### src/rtl/alu_cmd_sequencer.sv
// rtl/alu_cmd_sequencer.sv - Command sequencer driving a combinational ALU from an accumulator.
// Optional completed-operation counter output op_count is enabled by defining ALU_SEQ_OPCOUNT_EN.
module alu_cmd_sequencer #(
    parameter int WIDTH = 4,
    parameter int CNT_W = 8
) (
    input  logic             clk,
    input  logic             rst_n,
    input  logic             cmd_valid,
    output logic             cmd_ready,
    input  logic             cmd_load,
    input  logic [2:0]       cmd_ctrl,
    input  logic [WIDTH-1:0] cmd_operand,
    output logic [WIDTH-1:0] alu_a,
    output logic [WIDTH-1:0] alu_b,
    output logic [2:0]       alu_ctrl,
    input  logic [WIDTH-1:0] alu_result,
    input  logic             alu_zero,
    output logic             res_valid,
    input  logic             res_ready,
    output logic [WIDTH-1:0] res_data,
`ifdef ALU_SEQ_OPCOUNT_EN
    output logic             res_zero,
    output logic [CNT_W-1:0] op_count
`else
    output logic             res_zero
`endif
);

    typedef enum logic [1:0] {
        S_IDLE,
        S_EXEC,
        S_HOLD
    } state_t;

    state_t           r_state;
    state_t           w_next;
    logic [WIDTH-1:0] r_acc;
    logic [WIDTH-1:0] r_b;
    logic [2:0]       r_ctrl;
    logic             r_load;
    logic [WIDTH-1:0] r_res_data;
    logic             r_res_zero;
    logic             r_res_valid;

    logic             w_accept;
    logic             w_done;
    logic [WIDTH-1:0] w_new_data;
    logic             w_new_zero;

    if (WIDTH < 1 || CNT_W < 1) begin : g_param_check
        $error("alu_cmd_sequencer: WIDTH and CNT_W must be at least 1");
    end

    assign w_accept   = cmd_valid && (r_state == S_IDLE);
    assign w_done     = res_ready && (r_state == S_HOLD);
    assign w_new_data = r_load ? r_b : alu_result;
    assign w_new_zero = r_load ? (r_b == '0) : alu_zero;

    always_comb begin
        w_next = r_state;
        case (r_state)
            S_IDLE:  if (cmd_valid) w_next = S_EXEC;
            S_EXEC:  w_next = S_HOLD;
            S_HOLD:  if (res_ready) w_next = S_IDLE;
            default: w_next = S_IDLE;
        endcase
    end

    always_ff @(posedge clk or negedge rst_n) begin
        if (!rst_n) begin
            r_state <= S_IDLE;
        end else begin
            r_state <= w_next;
        end
    end

    // ALU operands come only from registers, so the ALU sees a stable input for the whole EXEC cycle.
    always_ff @(posedge clk or negedge rst_n) begin
        if (!rst_n) begin
            r_acc       <= '0;
            r_b         <= '0;
            r_ctrl      <= 3'b000;
            r_load      <= 1'b0;
            r_res_data  <= '0;
            r_res_zero  <= 1'b0;
            r_res_valid <= 1'b0;
        end else begin
            if (w_accept) begin
                r_b    <= cmd_operand;
                r_ctrl <= cmd_ctrl;
                r_load <= cmd_load;
            end
            if (r_state == S_EXEC) begin
                r_acc       <= w_new_data;
                r_res_data  <= w_new_data;
                r_res_zero  <= w_new_zero;
                r_res_valid <= 1'b1;
            end else if (w_done) begin
                r_res_valid <= 1'b0;
            end
        end
    end

`ifdef ALU_SEQ_OPCOUNT_EN
    logic [CNT_W-1:0] r_op_count;

    always_ff @(posedge clk or negedge rst_n) begin
        if (!rst_n) begin
            r_op_count <= '0;
        end else if (w_done) begin
            r_op_count <= r_op_count + 1'b1;
        end
    end

    assign op_count = r_op_count;
`endif

    // Gated with rst_n so no command can be taken while reset is held.
    assign cmd_ready = (r_state == S_IDLE) && rst_n;
    assign alu_a     = r_acc;
    assign alu_b     = r_b;
    assign alu_ctrl  = r_ctrl;
    assign res_valid = r_res_valid;
    assign res_data  = r_res_data;
    assign res_zero  = r_res_zero;

endmodule

### config.mk
export PLATFORM = ihp-sg13g2
export DESIGN_NAME = alu_cmd_sequencer
export DESIGN_NICKNAME = d
export VERILOG_FILES = /design/src/rtl/alu_cmd_sequencer.sv
export SDC_FILE = /design/constraint.sdc
export NUM_CORES = 1
export LEC_CHECK = 0
export ABC_AREA = 1
export BUFFER_PORTS_ARGS = -buffer_cell sg13g2_buf_4
export CORE_MARGIN = 18
export CORE_UTILIZATION = 32
export DETAILED_ROUTE_END_ITERATION = 7
export GPL_ROUTABILITY_DRIVEN = 0
export PLACE_DENSITY = 0.65
export SYNTH_ARGS = -nofsm -noshare
export SYNTH_HDL_FRONTEND = slang
export SYNTH_SLANG_ARGS = --single-unit
### constraint.sdc
create_clock -name clk -period 1.23 [get_ports clk]
set_input_delay 0.1845 -clock clk [delete_from_list [all_inputs] [get_ports clk]]
set_output_delay 0.1845 -clock clk [all_outputs]
set_load 0.02 [all_outputs]
==> run_results.csv, run 1 <==
group,metric,value,unit
outcome,status,"completed",
power,power.internal,1.514,mW
drt,first_pass_iters,4,
power,p_switching,639.0,µW
drt,wl_metal4,31,µm
flow_run,cap_violations,0,
power,power.total,2.154,mW
floorplanning,core,0.003861,mm²
cells_and_area,area_delta_synth_final,38.85,%
sta,finalClockSkew,0.003259,ns
drt,antenna_left,0,
floorplanning,ios,35,
logic_synthesis,synth_mux_area_share,0,%
cells_and_area,seqCellArea,783.8,µm²
sta,rsz0062_at_grt,"false",
logic_synthesis,synthTopCellsByArea,"dfrbpq_1 59%, nand2_1 6.6%, nor2_1 6.0%",
logic_synthesis,yosysTopAreaCell,"dfrbpq_1",
floorplanning,initial_core_util,34.35,%
drt,drt_iter0_drc,39,
worst_setup_path,r2r-end,"r_load$_DFFE_PN0P_",
worst_setup_path,r2r_slack,0.50,ns
sta,drv_fanout,0,
min_path,worstHoldPathCells,3,
drt,vias_per_cell,4.877,
global_route,grt_first_pass_wirelength,4140,µm
cells_and_area,n_fill_cell,250,
worst_setup_path,cp-start-kind,"flop",
power,clkPwrFrac,8.7,%
worst_setup_path,arrival,0.67,ns
logic_synthesis,seq_area_frac_synth,59.10,%
logic_synthesis,yosysWarnings,1,
clock_tree,cts_hold_buf,0,
cells_and_area,diodes,0,
drt,top_layer,"Metal4",
floorplanning,num_tap_cells,0,
clock_tree,clk_latency,0.18,ns
sta,tns,0,ns
global_route,grt_antenna_before_repair,0,
floorplanning,dieArea,0.01008,mm²
sta,drv_slew,0,
drt,metal3_length,1180,µm
sta,fin_crit_sh,69.35,%
logic_synthesis,syn_area_per_cell,15.79,µm²
cells_and_area,multi_input_area,419.1,µm²
global_route,grt_overflow,0,
min_path,hold-path-endpoint,"r_state[0]$_DFFE_PN0P_",
sta,finalWorstSetupSlack,0.3770,ns
sta,setup_viol,0,
worst_setup_path,critPathRequiredTime,1.05,ns
clock_tree,cts_tree,"built",
min_path,min_from,"cmd_valid",
worst_setup_path,ff2ff_path_depth,5,
global_route,grt_start_max_net_pins,9,
floorplanning,die_x,100.4,µm
cells_and_area,layout.nets,141,
place,portBuffers,34,
logic_synthesis,synth-xor-area-share,0,%
worst_setup_path,crit_path_end_kind,"output pin",
drt,vias,595,
power,p_seq_share,54.0,%
floorplanning,die_y,100.4,µm
clock_tree,post_cts.repair.setup_buffers,0,
place,dp.final_hpwl,2266,µm
clock_tree,numCtsBuffers,5,
logic_synthesis,synth_cell_type_count,15,
floorplanning,rows,16,
global_route,grtUsageTotal,4.058,%
logic_synthesis,synth_compound_area_share,9.710,%
power,power.density,1169,mW/mm²
sta,timing.fmax,1172,MHz
drt,drcViolationCount,0,
clock_tree,cts-root-buf,"buf_2",
logic_synthesis,synth-simple-area-share,21.89,%
power,netSwitchingFraction,29.67,%
sta,whs,0.1563,ns
power,pwr-share-comb,37.3,%
logic_synthesis,synth_seq_cells,16,
worst_setup_path,timing.rr.start,"r_state[1]$_DFFE_PN0P_",
min_path,holdCritPathClass,"input pin to flop",
drt,routed_wl,2643,µm
sta,fin_crit,0.8530,ns
cells_and_area,drive_above_1_share,34.43,%
global_route,grt_pass1_vias,659,
clock_tree,ctsLongestPathBuffers,2,
worst_setup_path,path_class,"flop to output pin",
clock_tree,cts_resized,0,
clock_tree,path_clk_slew,0.05,ns
logic_synthesis,synth_comb_area_leader,"simple AND/OR/NAND/NOR gates",
logic_synthesis,syn_inst,84,
sta,relSlewSlack,91.38,%
sta,finalHoldViolCount,0,
clock_tree,htree_num_levels,2,
power,leakagePower,134.7,nW
worst_setup_path,worstPathMaxFanout,5,
drt,wl_per_cell,21.66,µm
logic_synthesis,synth_top_area_share,59.10,%
logic_synthesis,syn_area,0.001326,mm²
place,place_ws,0.4954,ns
power,max-vdd-ir-drop,7.352,mV
logic_synthesis,synth_fp_nets,101,
drt,wl_metal2,1431,µm
cells_and_area,utilization,47.70,%
sta,tightest_slew,0.2160,ns
clock_tree,clock-sinks,16,
==> final cells by class <==
type	instances	area share, %
sequential	16	42.56
timing repair buffer	38	28.37
multi-input combinational	50	22.76
inverter	13	3.842
clock buffer	5	2.463
==> cell usage after synthesis <==
| library cell | n |
|---|---|
| nand2_2 | 1 |
| buf_8 | 1 |
| nand2_1 | 12 |
| inv_1 | 13 |
| and2_1 | 1 |
| dfrbpq_1 | 16 |
| nor2b_1 | 3 |
| a22oi_1 | 1 |
| o21ai_1 | 8 |
| nand3_1 | 3 |
| nor2_2 | 2 |
| buf_1 | 4 |
| a21oi_1 | 5 |
| nor2_1 | 11 |
| nand2b_1 | 3 |
==> routing by layer <==
layer | global-route usage, % | vias to the layer above
Metal4 | 0 | 0
Metal2 | 10.25 | 246
Metal3 | 6.443 | 4
Metal5 | 0 | -
Metal1 | - | 345
==> logic make-up after synthesis <==
group | after synthesis
flip-flops | 16
AO/OA/AOI/OAI | 14
buffers and inverters | 18
AND/OR/NAND/NOR | 36
==> through the flow <==
step	std cells	area, µm²
detailed placement	117	1796
floorplan	84	1326
global route	122	1842
CTS	122	1842
finish	122	1842
global placement	117	1796
==> registers in the layout, indices dropped and copies added, names as in the netlist <==
register / count
res_valid: 1
alu_b: 4
alu_ctrl: 3
r_state: 2
r_load: 1
res_data: 4
res_zero: 1
==> how the worst max path moves through the flow <==
stage,endpoint,startpoint,slack (ns),cells past startpoint
after floorplan,alu_b[1]$_DFFE_PN0P_,r_state[1]$_DFFE_PN0P_,0.56,5
after global placement,r_load$_DFFE_PN0P_,r_state[1]$_DFFE_PN0P_,0.49,5
after detailed placement,r_load$_DFFE_PN0P_,r_state[1]$_DFFE_PN0P_,0.50,5
after CTS,cmd_ready,r_state[1]$_DFFE_PN0P_,0.36,3
after global routing,cmd_ready,r_state[1]$_DFFE_PN0P_,0.30,3
final,cmd_ready,r_state[1]$_DFFE_PN0P_,0.38,3
==> critical path: stages (launching register included) <==
cell and delay (ns):
dfrbpq_1 0.22, nor2_2 0.08, and2_1 0.10, buf_4 0.10
==> layout by cell type, fill, tap and decap left out <==
| cell | instances |
|---|---|
| a21oi_1 | 5 |
| a22oi_1 | 1 |
| and2_1 | 1 |
| buf_1 | 4 |
| buf_2 | 5 |
| buf_4 | 34 |
| dfrbpq_1 | 16 |
| inv_1 | 13 |
| nand2_1 | 12 |
| nand2_2 | 1 |
| nand2b_1 | 3 |
| nand3_1 | 3 |
| nor2_1 | 11 |
| nor2_2 | 2 |
| nor2b_1 | 3 |
| o21ai_1 | 8 |
==> power groups by stage <==
stage | registers (mW) | clock network (mW) | logic, mW
floorplan | 1.26 | 0 | 0.329
global placement | 1.17 | 0 | 0.812
CTS | 1.17 | 0.194 | 0.822
finish | 1.16 | 0.187 | 0.803
global route | 1.20 | 0.220 | 0.882
detailed placement | 1.18 | 0 | 0.821
Note: power is estimated with default switching activity, not from simulation.
==> inputs of run 2 (changes only) <==
--- a/config.mk
+++ b/config.mk
@@ -5,13 +5,13 @@
 export SDC_FILE = /design/constraint.sdc
 export NUM_CORES = 1
 export LEC_CHECK = 0
-export ABC_AREA = 1
+export ABC_AREA = 0
 export BUFFER_PORTS_ARGS = -buffer_cell sg13g2_buf_4
 export CORE_MARGIN = 18
 export CORE_UTILIZATION = 32
 export DETAILED_ROUTE_END_ITERATION = 7
 export GPL_ROUTABILITY_DRIVEN = 0
-export PLACE_DENSITY = 0.65
+export PLACE_DENSITY = 0.66
 export SYNTH_ARGS = -nofsm -noshare
 export SYNTH_HDL_FRONTEND = slang
 export SYNTH_SLANG_ARGS = --single-unit
==> constraint.sdc (replaced) <==
create_clock -name clk -period 0.8 [get_ports clk]
set_input_delay 0.12 -clock clk [delete_from_list [all_inputs] [get_ports clk]]
set_output_delay 0.12 -clock clk [all_outputs]
set_load 0.02 [all_outputs]
==> run_results.csv, run 2 <==
group,metric,value,unit
outcome,status,"completed",
worst_setup_path,r2r-end,"alu_b[0]$_DFFE_PN0P_",
floorplanning,core,0.003774,mm²
worst_setup_path,slowest_stage,"dfrbpq_2",
drt,vias,533,
cells_and_area,layout_commonest_cell,"buf_4",
logic_synthesis,syn_inst,63,
floorplanning,dieArea,0.009739,mm²
sta,timing.fmax,1322,MHz
global_route,grt_overflow,0,
sta,drv_fanout,0,
sta,fin_crit,0.7566,ns
power,p_seq_share,52.9,%
logic_synthesis,syn_area,0.001257,mm²
power,netSwitchingFraction,27.88,%
floorplanning,die_x,98.69,µm
drt,vias_per_cell,5.076,
worst_setup_path,cp-start-kind,"flop",
floorplanning,rows,16,
cells_and_area,final_cells,105,
drt,routed_wl,2488,µm
place,dp.cells,97,
power,p_switching,953.7,µW
clock_tree,clock-sinks,16,
clock_tree,cts-root-buf,"buf_2",
clock_tree,cts_tree,"built",
logic_synthesis,synth_fp_nets,80,
sta,relSlewSlack,91.09,%
worst_setup_path,critPathBufInv,1,
drt,drt_iter0_drc,14,
floorplanning,num_tap_cells,0,
global_route,grt_pass1_vias,588,
cells_and_area,diodes,0,
worst_setup_path,worstPathMaxFanout,3,
sta,tightest_slew,0.2235,ns
cells_and_area,layout.nets,124,
sta,setup_viol,0,
drt,antenna_left,0,
global_route,grt_first_pass_wirelength,3859,µm
cells_and_area,seqCellArea,787.5,µm²
power,clkPwrFrac,8.4,%
worst_setup_path,crit_path_end_kind,"output pin",
clock_tree,htree_num_levels,2,
flow_run,cap_violations,0,
sta,drv_slew,0,
worst_setup_path,cp_slowest_stage_delay,0.20,ns
logic_synthesis,syn_area_per_cell,19.96,µm²
clock_tree,ctsLongestPathBuffers,2,
min_path,holdCritPathClass,"input pin to flop",
clock_tree,cts_hold_buf,0,
sta,finalClockSkew,0.003418,ns
clock_tree,path_clk_slew,0.05,ns
logic_synthesis,synth_top_area_share,62.34,%
worst_setup_path,critPathTopFamily,"flip-flops",
logic_synthesis,synth_cell_type_count,15,
logic_synthesis,synthTopCellsByArea,"dfrbpq_1 62%, mux2_1 12%, a21oi_1 8.7%",
min_path,worstHoldPathCells,3,
floorplanning,die_y,98.69,µm
cells_and_area,multi_input_area,415.5,µm²
power,pwr-share-comb,38.7,%
floorplanning,initial_core_util,33.32,%
global_route,grt_antenna_before_repair,0,
cells_and_area,utilization,48.61,%
power,power.density,1865,mW/mm²
worst_setup_path,cp-startpoint,"r_state[1]$_DFFE_PN0P_",
sta,finalHoldViolCount,0,
drt,first_pass_iters,3,
global_route,grt_start_max_net_pins,9,
worst_setup_path,path_class,"flop to output pin",
sta,fin_crit_sh,94.58,%
worst_setup_path,timing.rr.start,"r_state[1]$_DFFE_PN0P_",
worst_setup_path,crit_chain,"nor2_2 > and2_1 > buf_4",
power,max-vdd-ir-drop,8.959,mV
clock_tree,numCtsBuffers,5,
logic_synthesis,yosysWarnings,1,
worst_setup_path,arrival,0.64,ns
cells_and_area,final_cell_mix,"35 x buf_4, 14 x dfrbpq_1, 12 x a21oi_1",
cells_and_area,drive_above_1_share,44.76,%
global_route,grtUsageTotal,3.965,%
worst_setup_path,path_depth,3,
cells_and_area,area_delta_synth_final,45.89,%
drt,drcViolationCount,0,
power,leakagePower,134.9,nW
worst_setup_path,critPathRequiredTime,0.68,ns
cells_and_area,n_fill_cell,218,
logic_synthesis,synth_commonest_cells,"16 x dfrbpq_1, 12 x a21oi_1, 8 x mux2_1",
drt,wl_per_cell,23.70,µm
logic_synthesis,synth_flop_cell,"dfrbpq_1",
floorplanning,ios,35,
worst_setup_path,crit_end,"cmd_ready",
clock_tree,clk_latency,0.18,ns
logic_synthesis,synth_seq_cells,16,
logic_synthesis,yosysMostFrequentCell,"dfrbpq_1",
worst_setup_path,r2r_slack,0.05,ns
logic_synthesis,yosysTopAreaCell,"dfrbpq_1",
power,power.internal,2.467,mW
worst_setup_path,ff2ff_path_depth,5,
place,portBuffers,34,
logic_synthesis,seq_area_frac_synth,62.34,%
place,dp.final_hpwl,2034,µm
run 2: worst min-delay path by stage:
stage                   start  slack [ns]                     end
floorplan               rst_n        0.22    alu_b[0]$_DFFE_PN0P_
global placement    cmd_valid        0.27  r_state[0]$_DFFE_PN0P_
detailed placement  cmd_valid        0.27  r_state[0]$_DFFE_PN0P_
CTS                 cmd_valid        0.08  r_state[0]$_DFFE_PN0P_
global route        cmd_valid        0.07  r_state[0]$_DFFE_PN0P_
finish              cmd_valid        0.09  r_state[0]$_DFFE_PN0P_
run 2: repair_timing:
action | in CTS | in global routing
setup endpoints to repair | 1 | 5
gates cloned | 0 | 0
pin swaps | 0 | 1
setup buffers | 0 | 3
resized for setup | 1 | 3
run 2: logic make-up (layout without fill, tap and decap cells):
group | Yosys count | count (layout) | synth area share, %
simple gates | 18 | 18 | 12.55
flops | 16 | 16 | 62.34
compound gates | 12 | 12 | 8.658
buf+inv | 9 | 51 | 4.906
mux | 8 | 8 | 11.54
run 2: layout make-up:
| type | instances | area share, % |
|---|---|---|
| flip-flops and latches | 16 | 42.93 |
| repair buffers | 43 | 31.06 |
| multi-input cells | 38 | 22.65 |
| clock buffers | 5 | 2.473 |
| inverters | 3 | 0.8902 |
run 2: worst register-to-register path: stages, from the launching register on:
cell	delay (ns)
dfrbpq_2	0.20
nor2_2	0.06
buf_1	0.08
nand2_2	0.06
buf_4	0.11
mux2_1	0.13
run 2: per-stage QoR:
stage | instance area [µm²] | setup WS [ns] | hold WS [ns] | power (mW) | TNS [ns]
after detailed placement | 1758 | 0.06476 | 0.2743 | 3.127 | 0
after global routing | 1834 | -0.02351 | 0.06928 | 3.626 | -0.06491
after CTS | 1805 | 0.009802 | 0.08382 | 3.419 | 0
after global placement | 1758 | 0.07905 | 0.2694 | 3.115 | 0
final | 1834 | 0.04338 | 0.08760 | 3.421 | 0
after floorplan | 1257 | 0.1245 | 0.2170 | 2.455 | 0
run 2: power groups by stage:
stage	Clock, mW	Combinational (mW)	Sequential [mW]
after CTS	0.297	1.30	1.82
after global routing	0.331	1.43	1.86
after detailed placement	0	1.29	1.83
final	0.288	1.32	1.81
after global placement	0	1.29	1.82
after floorplan	0	0.511	1.94
run 2: routing by layer:
layer	wire length [µm]	track usage, %
Metal2	1364	9.588
Metal3	1105	6.623
Metal4	17	0
Metal5	0	0
